--- src/rtl/int_ctrl.sv ---
// int_ctrl: memory-mapped interrupt controller.
//   Latches / masks N_SRC interrupt lines, picks the lowest-index eligible
//   source and sequences it through request -> ack -> eret, one at a time.
//   Optional macro INT_CTRL_STATS_EN adds per-source 16-bit accept counters.
// Ports:
//   clk, reset      : clock, async active-high reset
//   src[N_SRC]      : raw interrupt lines (bit0 = highest priority)
//   Addr/WE/Din     : word-offset register write port
//   Dout            : combinational register read data for Addr
//   irq/vec         : registered request and source index to the CPU
//   ack/eret        : CPU handler entry / return pulses
// Register map: 0 PEND (W1C, edge bits), 1 MASK, 2 MODE (1=edge),
//   3 STATUS {state,busy,0}, 4+i CNT[i] (stats), write 0xF clears CNTs.

// Per-source pending cell: keeps the line history and the edge latch.
module int_ctrl_src (
  input  logic clk,
  input  logic reset,
  input  logic line,
  input  logic edge_mode,
  input  logic clr,
  output logic pend
);
  logic line_q, edg;

  always_ff @(posedge clk or posedge reset) begin
    if (reset) begin
      line_q <= 1'b0;
      edg    <= 1'b0;
    end else begin
      line_q <= line;
      // latch is held clear in level mode so a mode flip never exposes stale edges
      if (!edge_mode)          edg <= 1'b0;
      else if (line & ~line_q) edg <= 1'b1;  // set beats clear
      else if (clr)            edg <= 1'b0;
    end
  end

  assign pend = edge_mode ? edg : line;
endmodule

module int_ctrl #(
  parameter int N_SRC = 6,
  parameter int VEC_W = 3
) (
  input  logic             clk,
  input  logic             reset,
  input  logic [N_SRC-1:0] src,
  input  logic [3:0]       Addr,
  input  logic             WE,
  input  logic [31:0]      Din,
  output logic [31:0]      Dout,
  output logic             irq,
  output logic [VEC_W-1:0] vec,
  input  logic             ack,
  input  logic             eret
);
  typedef enum logic [1:0] {IDLE = 2'd0, REQ = 2'd1, SERV = 2'd2} state_t;

  state_t           state, state_nx;
  logic             irq_nx;
  logic [VEC_W-1:0] vec_nx, sel;
  logic [N_SRC-1:0] mask, mode, pend, elig, clr, elig_sh;
  logic             ack_ok, cur_elig, busy;

  assign ack_ok   = (state == REQ) && ack;
  assign elig     = pend & mask;
  assign elig_sh  = elig >> vec;
  assign cur_elig = elig_sh[0];
  assign busy     = (state != IDLE);

  for (genvar i = 0; i < N_SRC; i++) begin : g_src
    assign clr[i] = (WE && Addr == 4'h0 && Din[i]) ||
                    (ack_ok && vec == VEC_W'(i));
    int_ctrl_src u_src (
      .clk      (clk),
      .reset    (reset),
      .line     (src[i]),
      .edge_mode(mode[i]),
      .clr      (clr[i]),
      .pend     (pend[i])
    );
  end

  // lowest set index wins
  always_comb begin
    sel = '0;
    for (int i = N_SRC - 1; i >= 0; i--)
      if (elig[i]) sel = VEC_W'(i);
  end

  always_ff @(posedge clk or posedge reset) begin
    if (reset) begin
      mask <= '0;
      mode <= '0;
    end else if (WE) begin
      if (Addr == 4'h1) mask <= Din[N_SRC-1:0];
      if (Addr == 4'h2) mode <= Din[N_SRC-1:0];
    end
  end

  always_ff @(posedge clk or posedge reset) begin
    if (reset) begin
      state <= IDLE;
      irq   <= 1'b0;
      vec   <= '0;
    end else begin
      state <= state_nx;
      irq   <= irq_nx;
      vec   <= vec_nx;
    end
  end

  always_comb begin
    state_nx = state;
    irq_nx   = irq;
    vec_nx   = vec;
    case (state)
      IDLE: begin
        irq_nx = 1'b0;
        if (|elig) begin
          state_nx = REQ;
          irq_nx   = 1'b1;
          vec_nx   = sel;
        end
      end
      REQ: begin
        // ack beats a same-cycle withdrawal
        if (ack) begin
          state_nx = SERV;
          irq_nx   = 1'b0;
        end else if (!cur_elig) begin
          state_nx = IDLE;
          irq_nx   = 1'b0;
        end
      end
      SERV: begin
        irq_nx = 1'b0;
        if (eret) state_nx = IDLE;
      end
      default: begin
        state_nx = IDLE;
        irq_nx   = 1'b0;
      end
    endcase
  end

`ifdef INT_CTRL_STATS_EN
  logic [N_SRC-1:0][15:0] cnt;

  for (genvar i = 0; i < N_SRC; i++) begin : g_cnt
    always_ff @(posedge clk or posedge reset) begin
      if (reset)                                       cnt[i] <= '0;
      else if (WE && Addr == 4'hF)                     cnt[i] <= '0;
      else if (ack_ok && vec == VEC_W'(i) && cnt[i] != 16'hFFFF)
                                                       cnt[i] <= cnt[i] + 16'd1;
    end
  end
`endif

  always_comb begin
    Dout = '0;
    case (Addr)
      4'h0: Dout[N_SRC-1:0] = pend;
      4'h1: Dout[N_SRC-1:0] = mask;
      4'h2: Dout[N_SRC-1:0] = mode;
      4'h3: Dout[3:0]       = {state, busy, 1'b0};
      default: begin
`ifdef INT_CTRL_STATS_EN
        for (int i = 0; i < N_SRC; i++)
          if (Addr == 4'(4 + i)) Dout[15:0] = cnt[i];
`endif
      end
    endcase
  end
endmodule

--- config.mk ---
export PLATFORM = ihp-sg13g2
export DESIGN_NAME = int_ctrl
export DESIGN_NICKNAME = d
export VERILOG_FILES = /design/src/rtl/int_ctrl.sv
export SDC_FILE = /design/constraint.sdc
export NUM_CORES = 1
export LEC_CHECK = 0
export ABC_AREA = 1
export BUFFER_PORTS_ARGS = -buffer_cell sg13g2_buf_2
export CAP_MARGIN = 10
export CORE_UTILIZATION = 53
export CTS_CLUSTER_SIZE = 4
export DETAILED_ROUTE_END_ITERATION = 8
export PLACE_DENSITY = 0.9
export SETUP_SLACK_MARGIN = 0.5
export SYNTH_ARGS = -nofsm -noshare
export SYNTH_HDL_FRONTEND = slang
export SYNTH_SLANG_ARGS = --single-unit
--- constraint.sdc ---
create_clock -name clk -period 1.7 [get_ports clk]
set_input_delay 0.17 -clock clk [delete_from_list [all_inputs] [get_ports clk]]
set_output_delay 0.17 -clock clk [all_outputs]
set_load 0.02 [all_outputs]
--- ihp-sg13g2_excerpts/config.mk ---
# Some lines of ihp-sg13g2/config.mk
# The design's config.mk overrides what is set with ?=.
export DONT_USE_CELLS += \
sg13g2_lgcp_1 \
sg13g2_sighold \
sg13g2_slgcp_1 \
sg13g2_dfrbp_2
export IO_PLACER_V ?= Metal2
export IO_PLACER_H ?= Metal3
export CORE_MARGIN ?= 17.5
export PLACE_DENSITY ?= 0.65
export MIN_ROUTING_LAYER    ?= Metal2
export MAX_ROUTING_LAYER    ?= Metal5
--- ihp-sg13g2_excerpts/tech.lef ---
# Some lines of ihp-sg13g2/lef/sg13g2_tech.lef
LAYER Metal1
  TYPE ROUTING ;
  DIRECTION HORIZONTAL ;
  PITCH 0.42 ;
  WIDTH 0.16 ;
END Metal1
LAYER Metal2
  TYPE ROUTING ;
  DIRECTION VERTICAL ;
  PITCH 0.48 ;
  WIDTH 0.20 ;
END Metal2
LAYER Metal3
  TYPE ROUTING ;
  DIRECTION HORIZONTAL ;
  PITCH 0.42 ;
  WIDTH 0.20 ;
END Metal3
LAYER Metal4
  TYPE ROUTING ;
  DIRECTION VERTICAL ;
  PITCH 0.48 ;
  WIDTH 0.20 ;
END Metal4
LAYER Metal5
  TYPE ROUTING ;
  DIRECTION HORIZONTAL ;
  PITCH 0.42 ;
  WIDTH 0.20 ;
END Metal5
# Some lines of ihp-sg13g2/lef/sg13g2_stdcell.lef
SITE CoreSite
  CLASS CORE ;
  SIZE 0.48 BY 3.78 ;
END CoreSite
--- ihp-sg13g2_excerpts/setRC.tcl ---
# Some lines of ihp-sg13g2/setRC.tcl
# Resistance in kohm and capacitance in pF, per um of wire. Final timing uses extracted values instead.
set_layer_rc -layer Metal2 -resistance 2.53519E-03 -capacitance 1.69121E-04
set_layer_rc -layer Metal3 -resistance 1.54329E-03 -capacitance 1.82832E-04
set_layer_rc -layer Metal4 -resistance 6.31424E-04 -capacitance 1.66454E-04
set_layer_rc -layer Metal5 -resistance 6.84051E-04 -capacitance 8.57431E-05
set_wire_rc -signal -resistance 2.07259E-03 -capacitance 1.73072E-04
set_wire_rc -clock -resistance 2.48603E-03 -capacitance 1.44812E-04
--- ihp-sg13g2_excerpts/cells.lib ---
/* An excerpt, not the whole library; the values are those that the flow read. Cells: for some kinds
   of gate, the type with the most total area after synthesis of the first run. It also covers part
   of the worst setup path after synthesis of the first run. Delay tables are given for some arcs of
   that path, cut to the rows and columns near its slews and loads. Other cells, attributes and
   tables are omitted. */
/* ihp-sg13g2/lib/sg13g2_stdcell_typ_1p20V_25C.lib */
library (sg13g2_stdcell_typ_1p20V_25C) {
  delay_model : table_lookup;
  capacitive_load_unit (1,pf);
  leakage_power_unit : "1pW";
  time_unit : "1ns";
  voltage_unit : "1V";
  nom_temperature : 25;
  nom_voltage : 1.2;
  operating_conditions (sg13g2_stdcell_typ_1p20V_25C) {
    process : 1;
    temperature : 25;
    voltage : 1.2;
  }
  lu_table_template (TIMING_DELAY_7x7ds1) {
    variable_1 : input_net_transition;
    variable_2 : total_output_net_capacitance;
  }
  cell (sg13g2_buf_1) {
    area : 7.2576;
    cell_leakage_power : 110.317;
    pin (X) {
      direction : "output";
      function : "A";
    }
    pin (A) {
      direction : "input";
      capacitance : 0.00226339;
    }
  }
  cell (sg13g2_dfrbpq_1) {
    area : 48.9888;
    cell_leakage_power : 510.516;
    pin (Q) {
      direction : "output";
      function : "IQ";
      timing () {
        related_pin : "CLK";
        timing_sense : non_unate;
        timing_type : rising_edge;
        cell_rise (TIMING_DELAY_7x7ds1) {
          index_1 ("0.0186, 0.0966");
          index_2 ("0.001, 0.0234, 0.039");
          values ( \
            "0.156312, 0.221556, 0.264872", \
            "0.193883, 0.259702, 0.303134" \
          );
        }
      }
    }
    pin (CLK) {
      direction : "input";
      capacitance : 0.00276968;
    }
    pin (D) {
      direction : "input";
      capacitance : 0.00141962;
    }
    pin (RESET_B) {
      direction : "input";
      capacitance : 0.00508666;
    }
    ff (IQ,IQN) {
      clear : "RESET_B'";
      clocked_on : "CLK";
      next_state : "D";
    }
  }
  cell (sg13g2_inv_1) {
    area : 5.4432;
    cell_leakage_power : 63.0032;
    pin (Y) {
      direction : "output";
      function : "!(A)";
    }
    pin (A) {
      direction : "input";
      capacitance : 0.00286745;
    }
  }
  cell (sg13g2_nand2_1) {
    area : 7.2576;
    cell_leakage_power : 81.2456;
    pin (Y) {
      direction : "output";
      function : "!(A*B)";
      timing () {
        related_pin : "A";
        timing_sense : negative_unate;
        timing_type : combinational;
        cell_rise (TIMING_DELAY_7x7ds1) {
          index_1 ("0.0186, 0.0966");
          index_2 ("0.001, 0.0234, 0.039");
          values ( \
            "0.022718, 0.0868603, 0.130096", \
            "0.0437056, 0.129513, 0.174291" \
          );
        }
      }
    }
    pin (A) {
      direction : "input";
      capacitance : 0.00288593;
    }
    pin (B) {
      direction : "input";
      capacitance : 0.00297812;
    }
  }
  cell (sg13g2_nor2_1) {
    area : 7.2576;
    pin (Y) {
      direction : "output";
      function : "!(A+B)";
      timing () {
        related_pin : "A";
        timing_sense : negative_unate;
        timing_type : combinational;
        cell_fall (TIMING_DELAY_7x7ds1) {
          index_1 ("0.0186, 0.0966");
          index_2 ("0.001, 0.0234, 0.039");
          values ( \
            "0.025147, 0.0766595, 0.111257", \
            "0.0514367, 0.123247, 0.160424" \
          );
        }
      }
      timing () {
        related_pin : "B";
        timing_sense : negative_unate;
        timing_type : combinational;
        cell_rise (TIMING_DELAY_7x7ds1) {
          index_1 ("0.0186, 0.0966, 0.174");
          index_2 ("0.001, 0.0234");
          values ( \
            "0.0354437, 0.167884", \
            "0.0583183, 0.203188", \
            "0.0706742, 0.236449" \
          );
        }
      }
    }
    pin (A) {
      direction : "input";
      capacitance : 0.00304068;
    }
    pin (B) {
      direction : "input";
      capacitance : 0.00291906;
    }
  }
  cell (sg13g2_nor2b_1) {
    area : 9.072;
    pin (Y) {
      direction : "output";
      function : "!(A+!B_N)";
      timing () {
        related_pin : "B_N";
        timing_sense : positive_unate;
        timing_type : combinational;
        cell_rise (TIMING_DELAY_7x7ds1) {
          index_1 ("0.0966, 0.174");
          index_2 ("0.001, 0.0234");
          values ( \
            "0.105429, 0.236985", \
            "0.126989, 0.258726" \
          );
        }
      }
    }
    pin (A) {
      direction : "input";
      capacitance : 0.00292348;
    }
    pin (B_N) {
      direction : "input";
      capacitance : 0.00226593;
    }
  }
  cell (sg13g2_o21ai_1) {
    area : 9.072;
    cell_leakage_power : 126.64;
    pin (Y) {
      direction : "output";
      function : "!((A1+A2)*B1)";
    }
    pin (A1) {
      direction : "input";
      capacitance : 0.00337155;
    }
    pin (A2) {
      direction : "input";
      capacitance : 0.0033406;
    }
    pin (B1) {
      direction : "input";
      capacitance : 0.00320963;
    }
  }
}
## Word-level counts from Yosys, hierarchy flattened

Cells that the tools add are included.

- Muxes and demuxes: 41
- Bitwise operators: 13
- Reduce and logical (&&, ||, !) cells: 29
- Equality and inequality tests: 19
- Shifts and indexed selects: 1

Operator list:

| kind | number |
|---|---|
| $mux 1 | 27 |
| $mux 3 | 6 |
| $ne 3x1->1 const B | 6 |
| $pmux 4 s4 | 1 |
| $logic_and 1x1->1 | 14 |
| $pmux 2 s3 | 2 |
| $eq 4x2->1 const B | 2 |
| $mux 2 | 4 |
| $and 1x1->1 | 6 |
| $and 6x6->6 | 1 |
| $eq 3x2->1 const B | 2 |
| $eq 3x3->1 const B | 2 |
| $logic_or 1x1->1 | 6 |
| $not 1->1 | 6 |
| $reduce_and 2->1 | 3 |
| $reduce_or 6->1 | 1 |
| $shr 6x3->1 | 1 |
| $eq 4x1->1 const B | 1 |
| $logic_not 4->1 | 1 |
| $ne 2x2->1 const B | 2 |
| $eq 3x1->1 const B | 1 |
| $logic_not 3->1 | 1 |
| $ne 3x3->1 const B | 1 |
| $reduce_and 3->1 | 1 |
| other kinds (5) | 5 |

- Register bits: 30
- Output and inout bits: 36
- Word-level logic and storage cells: 120
- Input port bits: 47

## Depth between registers and ports, before layout

Gate-level depths: netlist of the first run.

- Word-level depth: 8
- Gate-level depth with buffers: 10

## By module

A second synthesis of the first run with hierarchy kept.

- Cell total of the unflattened synthesis: 251
- Area, all modules: 3207.6 µm²

Modules (own cells, without submodules):

| module | seq. area each (µm²) | times used | cells an instance | area an instance (µm²) |
|---|---|---|---|---|
| int_ctrl | 881.8 | 1 | 185 | 2227.9 |
| int_ctrl_src | 98.0 | 6 | 11 | 163.3 |

## Least setup slack after synthesis of the first run

No wires, ideal clock.

- Path type: reg-to-reg
- Start point: reg vec[0]
- End point: reg irq
- Period minus slack after synthesis: 0.890 ns
- Library setup time: 0.117 ns
- Stages on the path, launching flop included: 7
- Required time: 1.583 ns
- Buffers on the path: 0
- Arrival time: 0.773 ns
- Slack: 0.810 ns
- Cells stage by stage: dfrbpq_1 -> nor2b_1 -> nor2b_1 -> nor2_1 -> nor2_1 -> nand3_1 -> nand2_1

- Longest elaborated chain between the ends: 2

Ends and longest elaborated chain:

| item | line | text |
|---|---|---|
| start: declaration | 54 | `output logic [VEC_W-1:0] vec,` |
| start signal: assignment | 110 | `vec <= vec_nx;` |
| $shr 6x3->1 | 68 | `assign elig_sh = elig >> vec;` |
| $ne 3x3->1 (no source line) | -- |  |
| end signal: assignment | 109 | `irq <= irq_nx;` |
| end: declaration | 53 | `output logic irq,` |

Every way passes these cells.
A chain may end at the register's enable or synchronous reset.

## Worst setup path after layout of the first run

- Start point: in Addr[2]
- End point: out Dout[2]

- Longest elaborated chain between the ends: 2

Ends and longest elaborated chain:

| item | line | text |
|---|---|---|
| start: declaration | 49 | `input logic [3:0] Addr,` |
| $eq 4x2->1, or another cell as far along | 163 | `case (Addr)` |
| $pmux 4 s4 * | 163 |  |
| end: declaration | 52 | `output logic [31:0] Dout,` |

Every way passes the cells marked *; elsewhere a longest branch is shown, timed or not.

## The excerpt's cells in the synthesized netlist of the first run

Cells by type:

| cell type | number | area (µm²) |
|---|---|---|
| dfrbpq_1 | 30 | 1469.7 |
| nand2_1 | 58 | 420.9 |
| buf_1 | 27 | 196.0 |
| o21ai_1 | 15 | 136.1 |
| inv_1 | 24 | 130.6 |
| nor2_1 | 13 | 94.3 |
| nor2b_1 | 4 | 36.3 |
| other types (18) | 68 | 680.3 |
| all cells | 239 | 3164.2 |

## Worst setup path after synthesis of the first run, arc by arc

No wires, ideal clock.

- Path type: reg-to-reg
- Launch clock arrival: 0.0000 ns

Arcs:

| cell type | arc | edge in and out | input slew (ns) | fanout | output load (pF) | cell delay (ns) | arrival at the output (ns) |
|---|---|---|---|---|---|---|---|
| dfrbpq_1 | CLK -> Q | rise -> rise | 0.0000 | 6 | 0.0345 | 0.2432 | 0.2432 |
| nor2b_1 | B_N -> Y | rise -> rise | 0.1475 | 4 | 0.0108 | 0.1772 | 0.4204 |
| nor2b_1 | B_N -> Y | rise -> rise | 0.1187 | 1 | 0.0030 | 0.1234 | 0.5438 |
| nor2_1 | A -> Y | rise -> fall | 0.0483 | 1 | 0.0028 | 0.0400 | 0.5838 |
| nor2_1 | B -> Y | fall -> rise | 0.0258 | 2 | 0.0062 | 0.0685 | 0.6523 |
| nand3_1 | C -> Y | rise -> fall | 0.0724 | 1 | 0.0028 | 0.0864 | 0.7387 |
| nand2_1 | A -> Y | fall -> rise | 0.0578 | 1 | 0.0014 | 0.0346 | 0.7733 |

- Arrival time: 0.7733 ns
- Required time: 1.5828 ns
- Slack: 0.8095 ns

==> flow_metrics.env, run 1 <==
export IMPL_status="finished clean"
export IMPL_antenna_left=0
export IMPL_holdPathStages=1
export IMPL_finalSetupTns_ps=0
export IMPL_post_cts_resized=0
export IMPL_dp_slack_ps=492.9
export IMPL_layout_setup_ws_ps=601.9
export IMPL_taps=0
export IMPL_overflow=0
export IMPL_rows=20
export IMPL_drive_gt1_share_pct=18.44
export IMPL_synth_compound_area_share_pct=9.343
export IMPL_slew_viol_final=0
export IMPL_synth_commonest_cells="58 x nand2_1, 30 x dfrbpq_1, 27 x buf_1, 24 x inv_1, 23 x nand3_1"
export IMPL_port_buffers=30
export IMPL_worst_hold_slack_ps=49.96
export IMPL_drc=0
export IMPL_synthFlopType="dfrbpq_1"
export IMPL_synth_seq_cells=30
export IMPL_clk_latency_ps=220
export IMPL_htree_levels=3
export IMPL_setup_viol=0
export IMPL_wl_per_cell_um=21.87
export IMPL_synth_top_area_share_pct=46.45
export IMPL_r2r_start="mode[2]"
export IMPL_start_util_pct=54.50
export IMPL_synthMuxAreaShare_pct=0
export IMPL_min_to="g_src[3].u_src.line_q"
export IMPL_critical_path_class="in -> out"
export IMPL_antenna_found_initial=0
export IMPL_relSlewSlack_pct=84.39
export IMPL_powerDensity_nw_per_um2=559.4
export IMPL_reg2reg_slack_ps=680
export IMPL_vias=1503
export IMPL_p_total_uw=2001
export IMPL_cp_slowest_cell="inv_1"
export IMPL_hpwl_um=4941
export IMPL_worst_pin_slew_ps=391.3
export IMPL_r2r_cells=8
export IMPL_min_from="src[3]"
export IMPL_yosys_warnings=1
export IMPL_syn_area_um2=3164
export IMPL_cts_clk_slew_worst_paths_ps=30
export IMPL_syn_area_per_cell_um2=13.24
export IMPL_crit_arrival_ps=930
export IMPL_yosys_area_share_xor_xnor_pct=0
export IMPL_ctsRootBufferMaster="buf_4"
export IMPL_critPathMaxFanout=5
export IMPL_cts_hold_buf=0
export IMPL_rsz0062_at_grt="false"
export IMPL_worstPathRequired_ps=1530
export IMPL_stdcell_count=282
export IMPL_die_area_um2=12600
export IMPL_synth_area_leader_cell="dfrbpq_1"
export IMPL_yosysSeqAreaShare_pct=46.45
export IMPL_hold_path_class="in -> reg"
export IMPL_synth_simple_area_share_pct=31.37
export IMPL_dr_pass1_iters=4
export IMPL_clock_sinks=30
export IMPL_fmax_ghz=0.9107
export IMPL_ios=83
export IMPL_dieHeight_um=112.3
export IMPL_ir_drop_mv=7.453
export IMPL_fill_cells=330
export IMPL_path_cells="buf_2, nor2_1, nand3_1, inv_1, a22oi_1, nand3_1, buf_2"
export IMPL_start_kind="input port"
export IMPL_vias_per_cell=5.330
export IMPL_final_nets=329
export IMPL_cts_buffers=9
export IMPL_skew_ps=4.687
export IMPL_yosysUniqueCellTypes=25
export IMPL_post_place_cells=271
export IMPL_antennaDiodeCount=0
export IMPL_drv_fanout=0
export IMPL_gp_congestion=0.4879
export IMPL_dieWidth_um=112.3
export IMPL_grt_pass1_vias=1530
export IMPL_drt_wl_total_um=6166
export IMPL_synthCells=239
export IMPL_synth_most_common_cell="nand2_1"
export IMPL_crit_path_end_kind="primary output"
export IMPL_synth_area_leaders="dfrbpq_1 46%, nand2_1 13%, nand3_1 6.6%"
export IMPL_maxCapViolations=0
export IMPL_timing_rr_end="vec[1]"
export IMPL_slowest_delay_ps=180
export IMPL_critical_path_top_delay_family="buffers and inverters"
export IMPL_grt_pass1_wl_um=9619
export IMPL_cts_tree="built"
export IMPL_drtIter0Drc=94
export IMPL_areaGrowthSynthToFinish_pct=13.02
export IMPL_hold_viol=0
export IMPL_core_area_um2=5806
export IMPL_layout_min_cycle_time_ps=1098
export IMPL_cts_setup_buffers=0
export IMPL_grt_start_max_net_pins=9
export IMPL_total_leakage_power_uw=0.1521
export IMPL_worst_path_buf_inv=3
export IMPL_cts_buffer_depth=2
export IMPL_finalCritPeriodShare_pct=64.59
export IMPL_grt_total_usage_pct=7.200
export IMPL_synth_comb_area_leader="simple AND/OR/NAND/NOR gates"
through the flow:
stage	util, %	area [um^2]
floorplan	-	3346
global placement	59.09	3431
detailed placement	59.09	3431
CTS	61.53	3573
global route	61.59	3576
finish	61.59	3576
layer usage:
layer / global-route usage (%) / routed length, um / vias to the layer above / share of wire, %
Metal1: - / - / 819 / -
Metal2: 19.08 / 3515 / 657 / 57
Metal3: 10.78 / 2514 / 24 / 41
Metal4: 0 / 113 / 3 / 1.8
Metal5: 0 / 23 / - / 0.37
worst register-to-register path, stage delays in order (launching register included):
cell,delay (ps)
dfrbpq_1,230
o21ai_1,140
nand2_1,70
nand2_1,90
nor2_1,120
nor2_2,60
nor2b_2,80
nand2_1,70
nand2_1,40
state kept, by name, indices dropped and copies added (netlist names):
name	count
state	2
vec	3
irq	1
g_src.u_src.line_q	6
mode	6
mask	6
g_src.u_src.edg	6
where the power goes:
group | switching (uW) | total (uW) | internal, uW
registers | 84.3 | 1220 | 1130
clock network | 169 | 365 | 196
logic | 267 | 418 | 151
total | 520 | 2000 | 1480
layout by cell type (no fill, tap or decap):
master    instances
inv_2             1
nor2b_1           4
a21oi_1          14
nor3_1            2
buf_4             9
buf_2            31
tielo            26
and3_1            1
inv_4             2
nor4_2            1
buf_1             6
nand2_1          58
inv_1            26
nor2_2            2
and2_1            1
dfrbpq_1         30
nor2_1           12
a22oi_1           3
nand2_2           3
nand3_1          23
nand3b_1          1
o21ai_1          15
nor2b_2           2
nor3_2            1
nand2b_1          7
or2_1             1
logic make-up after synthesis:
logic type,Yosys count
and+or+nand+nor,119
DFF,30
buffers and inverters,57
AOI/OAI and AO/OA,32
other,1
how the worst max path moves through the flow:
| stage | start | end | slack, ps | cells after the start |
|---|---|---|---|---|
| after floorplan | reset | g_src[0].u_src.edg | 800 | 1 |
| after global placement | Addr[2] | mask[0] | 520 | 5 |
| after detailed placement | Addr[2] | mask[0] | 490 | 5 |
| after CTS | state[0] | Dout[1] | 590 | 5 |
| after global routing | mode[5] | irq | 510 | 9 |
| final | Addr[2] | Dout[2] | 600 | 7 |
cell type report:
cell class                 count  area [um^2]  area share [%]
clock buffer                   9        130.6           3.653
multi-input combinational    151         1292           36.12
clock inverter                 2        10.89          0.3044
inverter                      27        159.7           4.465
tie                           26        188.7           5.277
timing repair buffer          37        324.8           9.082
sequential                    30         1470           41.10
Power figures use the tool's default switching activity.
==> inputs of run 2 (changes only) <==
- CORE_UTILIZATION: 53 -> 49
- PLACE_DENSITY: 0.9 -> 0.84
- clock period: 1.7 -> 1.1 ns (I/O delays scaled with it)
==> run 2 against run 1 <==
Effect of this change:
- sequential power up 57%
- clock skew about the same
- cell count up 15%
- critical path depth down 2
- non-clock buffer count up 38
- final area up 19%
- combinational power up 120%
- die area up 5.6%
- first-iteration DRC count up 44%
- highest routed layer is now Metal4
==> flow_metrics.env, run 2 (synthesized netlist as in run 1, its figures left out) <==
export IMPL_dieHeight_um=115.4
export IMPL_final_nets=367
export IMPL_crit_start="mode[2]"
export IMPL_layout_common_cells="42 x nand2_1, 37 x buf_1, 28 x buf_2"
export IMPL_finalSetupTns_ps=0
export IMPL_rows=20
export IMPL_dr_pass1_iters=4
export IMPL_drive_gt1_share_pct=33.85
export IMPL_total_leakage_power_uw=0.1395
export IMPL_vias=1676
export IMPL_overflow=0
export IMPL_drt_metal2_wl_um=3938
export IMPL_layout_setup_ws_ps=142.9
export IMPL_grt_start_max_net_pins=9
export IMPL_die_area_um2=13310
export IMPL_crit_path_end_kind="primary output"
export IMPL_dpl_cell_area_um2=3536
export IMPL_crit_arrival_ps=850
export IMPL_ir_drop_mv=8.818
export IMPL_finalCritPeriodShare_pct=87.01
export IMPL_antenna_left=0
export IMPL_r2r_start="mode[2]"
export IMPL_fmax_ghz=1.045
export IMPL_p_total_uw=3488
export IMPL_cts_clk_slew_worst_paths_ps=40
export IMPL_layout_min_cycle_time_ps=957.1
export IMPL_cts_buffers=9
export IMPL_taps=0
export IMPL_post_place_cells=276
export IMPL_ctsRootBufferMaster="buf_4"
export IMPL_fill_cells=289
export IMPL_slew_viol_final=0
export IMPL_drtIter0Drc=135
export IMPL_clk_latency_ps=220
export IMPL_dp_slack_ps=148.8
export IMPL_grt_pass1_wl_um=10650
export IMPL_maxCapViolations=0
export IMPL_relSlewSlack_pct=90.72
export IMPL_rsz0062_at_grt="true"
export IMPL_drc=0
export IMPL_start_util_pct=52.53
export IMPL_drt_wl_total_um=6950
export IMPL_worstPathRequired_ps=990
export IMPL_stdcell_count=325
export IMPL_hold_viol=0
export IMPL_critPathMaxFanout=4
export IMPL_critical_path_class="reg -> out"
export IMPL_wl_per_cell_um=21.38
export IMPL_vias_per_cell=5.157
export IMPL_start_kind="flop"
export IMPL_cts_buffer_depth=2
export IMPL_setup_viol=0
export IMPL_final_area_um2=4262
export IMPL_skew_ps=4.880
export IMPL_grt_total_usage_pct=7.254
export IMPL_dieWidth_um=115.4
export IMPL_antenna_found_initial=0
export IMPL_port_buffers=30
export IMPL_hpwl_um=4920
export IMPL_grt_pass1_vias=1712
export IMPL_final_common_cell="nand2_1"
export IMPL_gp_congestion=0.4921
export IMPL_ios=83
export IMPL_status="finished clean"
export IMPL_wl_metal4_um=317
export IMPL_drv_fanout=0
export IMPL_powerDensity_nw_per_um2=818.5
export IMPL_hold_path_class="in -> reg"
export IMPL_core_area_um2=6024
export IMPL_min_from="src[1]"
export IMPL_htree_levels=3
export IMPL_clock_sinks=30
export IMPL_worst_pin_slew_ps=232.7
export IMPL_cts_tree="built"
export IMPL_metal3WireLength_um=2694
export IMPL_areaGrowthSynthToFinish_pct=34.69
export IMPL_antennaDiodeCount=0
## run 2: layout make-up
class	instances	area (um^2)	share of cell area, %
Multi-Input combinational cell	151	1412	33.12
Sequential cell	30	1493	35.04
Timing Repair Buffer	75	809.2	18.99
Clock buffer	14	166.9	3.917
Inverter	27	181.4	4.257
Clock inverter	2	10.89	0.2554
Tie cell	26	188.7	4.427
## run 2: path summary, 6_finish.rpt
kind	end	slack [ps]	depth (start not counted)
min reg2reg	mask[1]	300	2
min in group asynchronous	g_src[1].u_src.line_q	150	2
max in group asynchronous	g_src[4].u_src.line_q	640	3
max	Dout[2]	140	5
max reg2reg	vec[0]	140	10
min	g_src[1].u_src.edg	80	3
## run 2: worst max-delay path, stage by stage (launching register included)
cell      delay [ps]
dfrbpq_2         200
nand2_2           30
o21ai_1           80
a22oi_1          100
nand3_1          100
buf_2            120
## run 2: power by group
part | switching [uW] | internal [uW]
clock | 275 | 355
sequential | 144 | 1780
combinational | 501 | 434
## run 2: per-layer routing
layer	global-route usage, %	part of all wire, %	vias up
Metal1	-	-	905
Metal2	20.34	57	727
Metal3	10.03	39	44
Metal4	0	4.6	0
Metal5	0	0	-
## run 2: metrics by stage
| step | hold slack, ps | util [%] |
|---|---|---|
| after floorplan | 142.2 | - |
| after global placement | 213.2 | 58.70 |
| after detailed placement | 214.5 | 58.70 |
| after CTS | 67.04 | 67.92 |
| after global routing | 59.12 | 70.75 |
| final | 75.77 | 70.75 |
## run 2: timing repair
action / 4_1_cts / 5_1_grt
setup buffers: 19 / 8
endpoints found under the setup margin: 28 / 34
gates resized for setup: 29 / 20
endpoints found under the hold margin: 6 / 0
pin swaps: 14 / 12
gates cloned: 0 / 0
hold buffers: 6 / 0
==> inputs of run 3 (changes only) <==
- BUFFER_PORTS_ARGS: -buffer_cell sg13g2_buf_2 -> -buffer_cell sg13g2_buf_4
==> run 3 against run 2 <==
Effect of this change:
- worst hold slack got worse by 9.0 ps
- sequential cell count unchanged
- critical path type is now reg -> reg
- utilization rose by 3.9 points
- register-to-register slack about the same
- non-clock buffer count grew 11
- clock-buffer cell count is the same
- global-route usage is 0.47 points higher
- worst setup slack lost 7.8 ps
- largest power group unchanged
- final area is 5.6% higher
- cell count increased by 3.4%
- power grew 2.5%
- die area is the same
==> flow_metrics.env, run 3 (synthesized netlist as in run 1, its figures left out) <==
export IMPL_fill_cells=281
export IMPL_setup_viol=0
export IMPL_fin_util_pct=74.70
export IMPL_grt_start_max_net_pins=9
export IMPL_clock_sinks=30
export IMPL_rows=20
export IMPL_cts_buffers=9
export IMPL_crit_arrival_ps=1070
export IMPL_total_leakage_power_uw=0.1277
export IMPL_vias=1787
export IMPL_dieWidth_um=115.4
export IMPL_ios=83
export IMPL_hold_path_class="in -> reg"
export IMPL_dr_pass1_iters=4
export IMPL_drive_gt1_share_pct=34.52
export IMPL_skew_ps=5.469
export IMPL_drtIter0Drc=136
export IMPL_cts_clk_slew_worst_paths_ps=40
export IMPL_status="finished clean"
export IMPL_holdPathStages=3
export IMPL_worst_hold_slack_ps=66.76
export IMPL_reg2reg_slack_ps=140
export IMPL_critical_path_class="reg -> reg"
export IMPL_overflow=0
export IMPL_top_layer_used="Metal4"
export IMPL_crit_path_end_kind="flop"
export IMPL_layout_common_cells="44 x buf_1, 41 x nand2_1, 34 x buf_4"
export IMPL_antenna_found_initial=0
export IMPL_cts_tree="built"
export IMPL_relSlewSlack_pct=90.64
export IMPL_grt_pass1_vias=1729
export IMPL_taps=0
export IMPL_antennaDiodeCount=0
export IMPL_start_kind="flop"
export IMPL_slew_viol_final=0
export IMPL_gp_congestion=0.4917
export IMPL_worst_pin_slew_ps=234.8
export IMPL_htree_levels=3
export IMPL_hold_viol=0
export IMPL_wl_per_cell_um=22.06
export IMPL_maxCapViolations=0
export IMPL_drt_metal2_wl_um=4130
export IMPL_post_place_cells=276
export IMPL_min_from="src[1]"
export IMPL_rsz0062_at_grt="true"
export IMPL_fmax_ghz=1.036
export IMPL_timing_rr_end="irq"
export IMPL_drt_wl_total_um=7412
export IMPL_finalSetupTns_ps=0
export IMPL_drv_fanout=0
export IMPL_dieHeight_um=115.4
export IMPL_finalCritPeriodShare_pct=87.72
export IMPL_metal3WireLength_um=2760
export IMPL_core_area_um2=6024
export IMPL_cts_buffer_depth=2
export IMPL_ctsRootBufferMaster="buf_4"
export IMPL_r2r_start="mode[2]"
export IMPL_stdcell_count=336
export IMPL_hpwl_um=5216
export IMPL_port_buffers=30
export IMPL_grt_total_usage_pct=7.728
export IMPL_min_to="g_src[1].u_src.edg"
export IMPL_start_util_pct=52.53
export IMPL_die_area_um2=13310
export IMPL_areaGrowthSynthToFinish_pct=42.20
export IMPL_critPathMaxFanout=3
export IMPL_drc=0
export IMPL_grt_pass1_wl_um=11330
export IMPL_final_common_cell="buf_1"
export IMPL_ir_drop_mv=14.17
export IMPL_powerDensity_nw_per_um2=795.0
export IMPL_vias_per_cell=5.318
export IMPL_clk_latency_ps=220
export IMPL_antenna_left=0
export IMPL_final_nets=378
export IMPL_worstPathRequired_ps=1210
export IMPL_layout_min_cycle_time_ps=964.9
export IMPL_wl_metal4_um=522
export IMPL_r2r_cells=9
==> run 3: cell count changes in the layout (fill, tap and decap cells not counted), moves of 2 or more <==
cell,previous run,this run
nor2_2,8,10
a21oi_1,9,11
a21oi_2,5,3
buf_2,28,7
nor2_1,6,4
buf_4,10,34
buf_1,37,44
==> run 3: stage by stage <==
step           power [uW]  area [um^2]  setup WS (ps)
5_1_grt              3770         4500          52.72
6_report             3577         4500          135.1
3_5_place_dp         2623         3698          105.8
2_1_floorplan        2391         3449          290.8
3_3_place_gp         2595         3698          156.8
4_1_cts              3422         4324          137.5
==> run 3: report_power, final <==
| group | switching [uW] | internal (uW) |
|---|---|---|
| Combinational | 527 | 495 |
| Clock | 276 | 355 |
| Sequential | 145 | 1780 |
==> run 3: area by class of cell <==
cell class | count | area, um^2 | share of cell area (%)
clock buffers | 14 | 166.9 | 3.710
tie cells | 26 | 188.7 | 4.194
flip-flops and latches | 30 | 1495 | 33.23
repair buffers | 86 | 1041 | 23.15
inverters | 27 | 179.6 | 3.992
multi-input cells | 151 | 1417 | 31.49
clock inverters | 2 | 10.89 | 0.2419
==> run 3: layer usage <==
layer / vias up / global-route usage (%)
Metal1: 923 / -
Metal2: 766 / 21.39
Metal3: 98 / 10.69
Metal4: 0 / 0.2801
Metal5: - / 0
==> run 3: worst max path at each step <==
stage	slack [ps]	depth (start not counted)	from	end
detailed placement	110	8	Addr[1]	mode[0]
CTS	140	6	mode[5]	Dout[5]
global route	50	6	mode[5]	Dout[5]
global placement	160	7	Addr[1]	mode[0]
finish	140	9	mode[2]	irq
floorplan	290	6	vec[0]	irq
==> run 3: critical path: stages, from the launching register on <==
cell,delay [ps]
dfrbpq_2,190
o21ai_1,130
buf_2,120
buf_1,70
nand3_1,80
nand2_1,70
nor2_2,50
nand2_2,40
nand3_1,60
nand2_1,40
==> run 3: what timing repair did <==
action | CTS | global route
pin swaps | 17 | 18
cloned | 0 | 0
gates resized for setup | 34 | 20
endpoints found under the hold margin | 6 | 0
hold buffers | 6 | 0
setup buffers | 24 | 14
endpoints found under the setup margin | 27 | 33
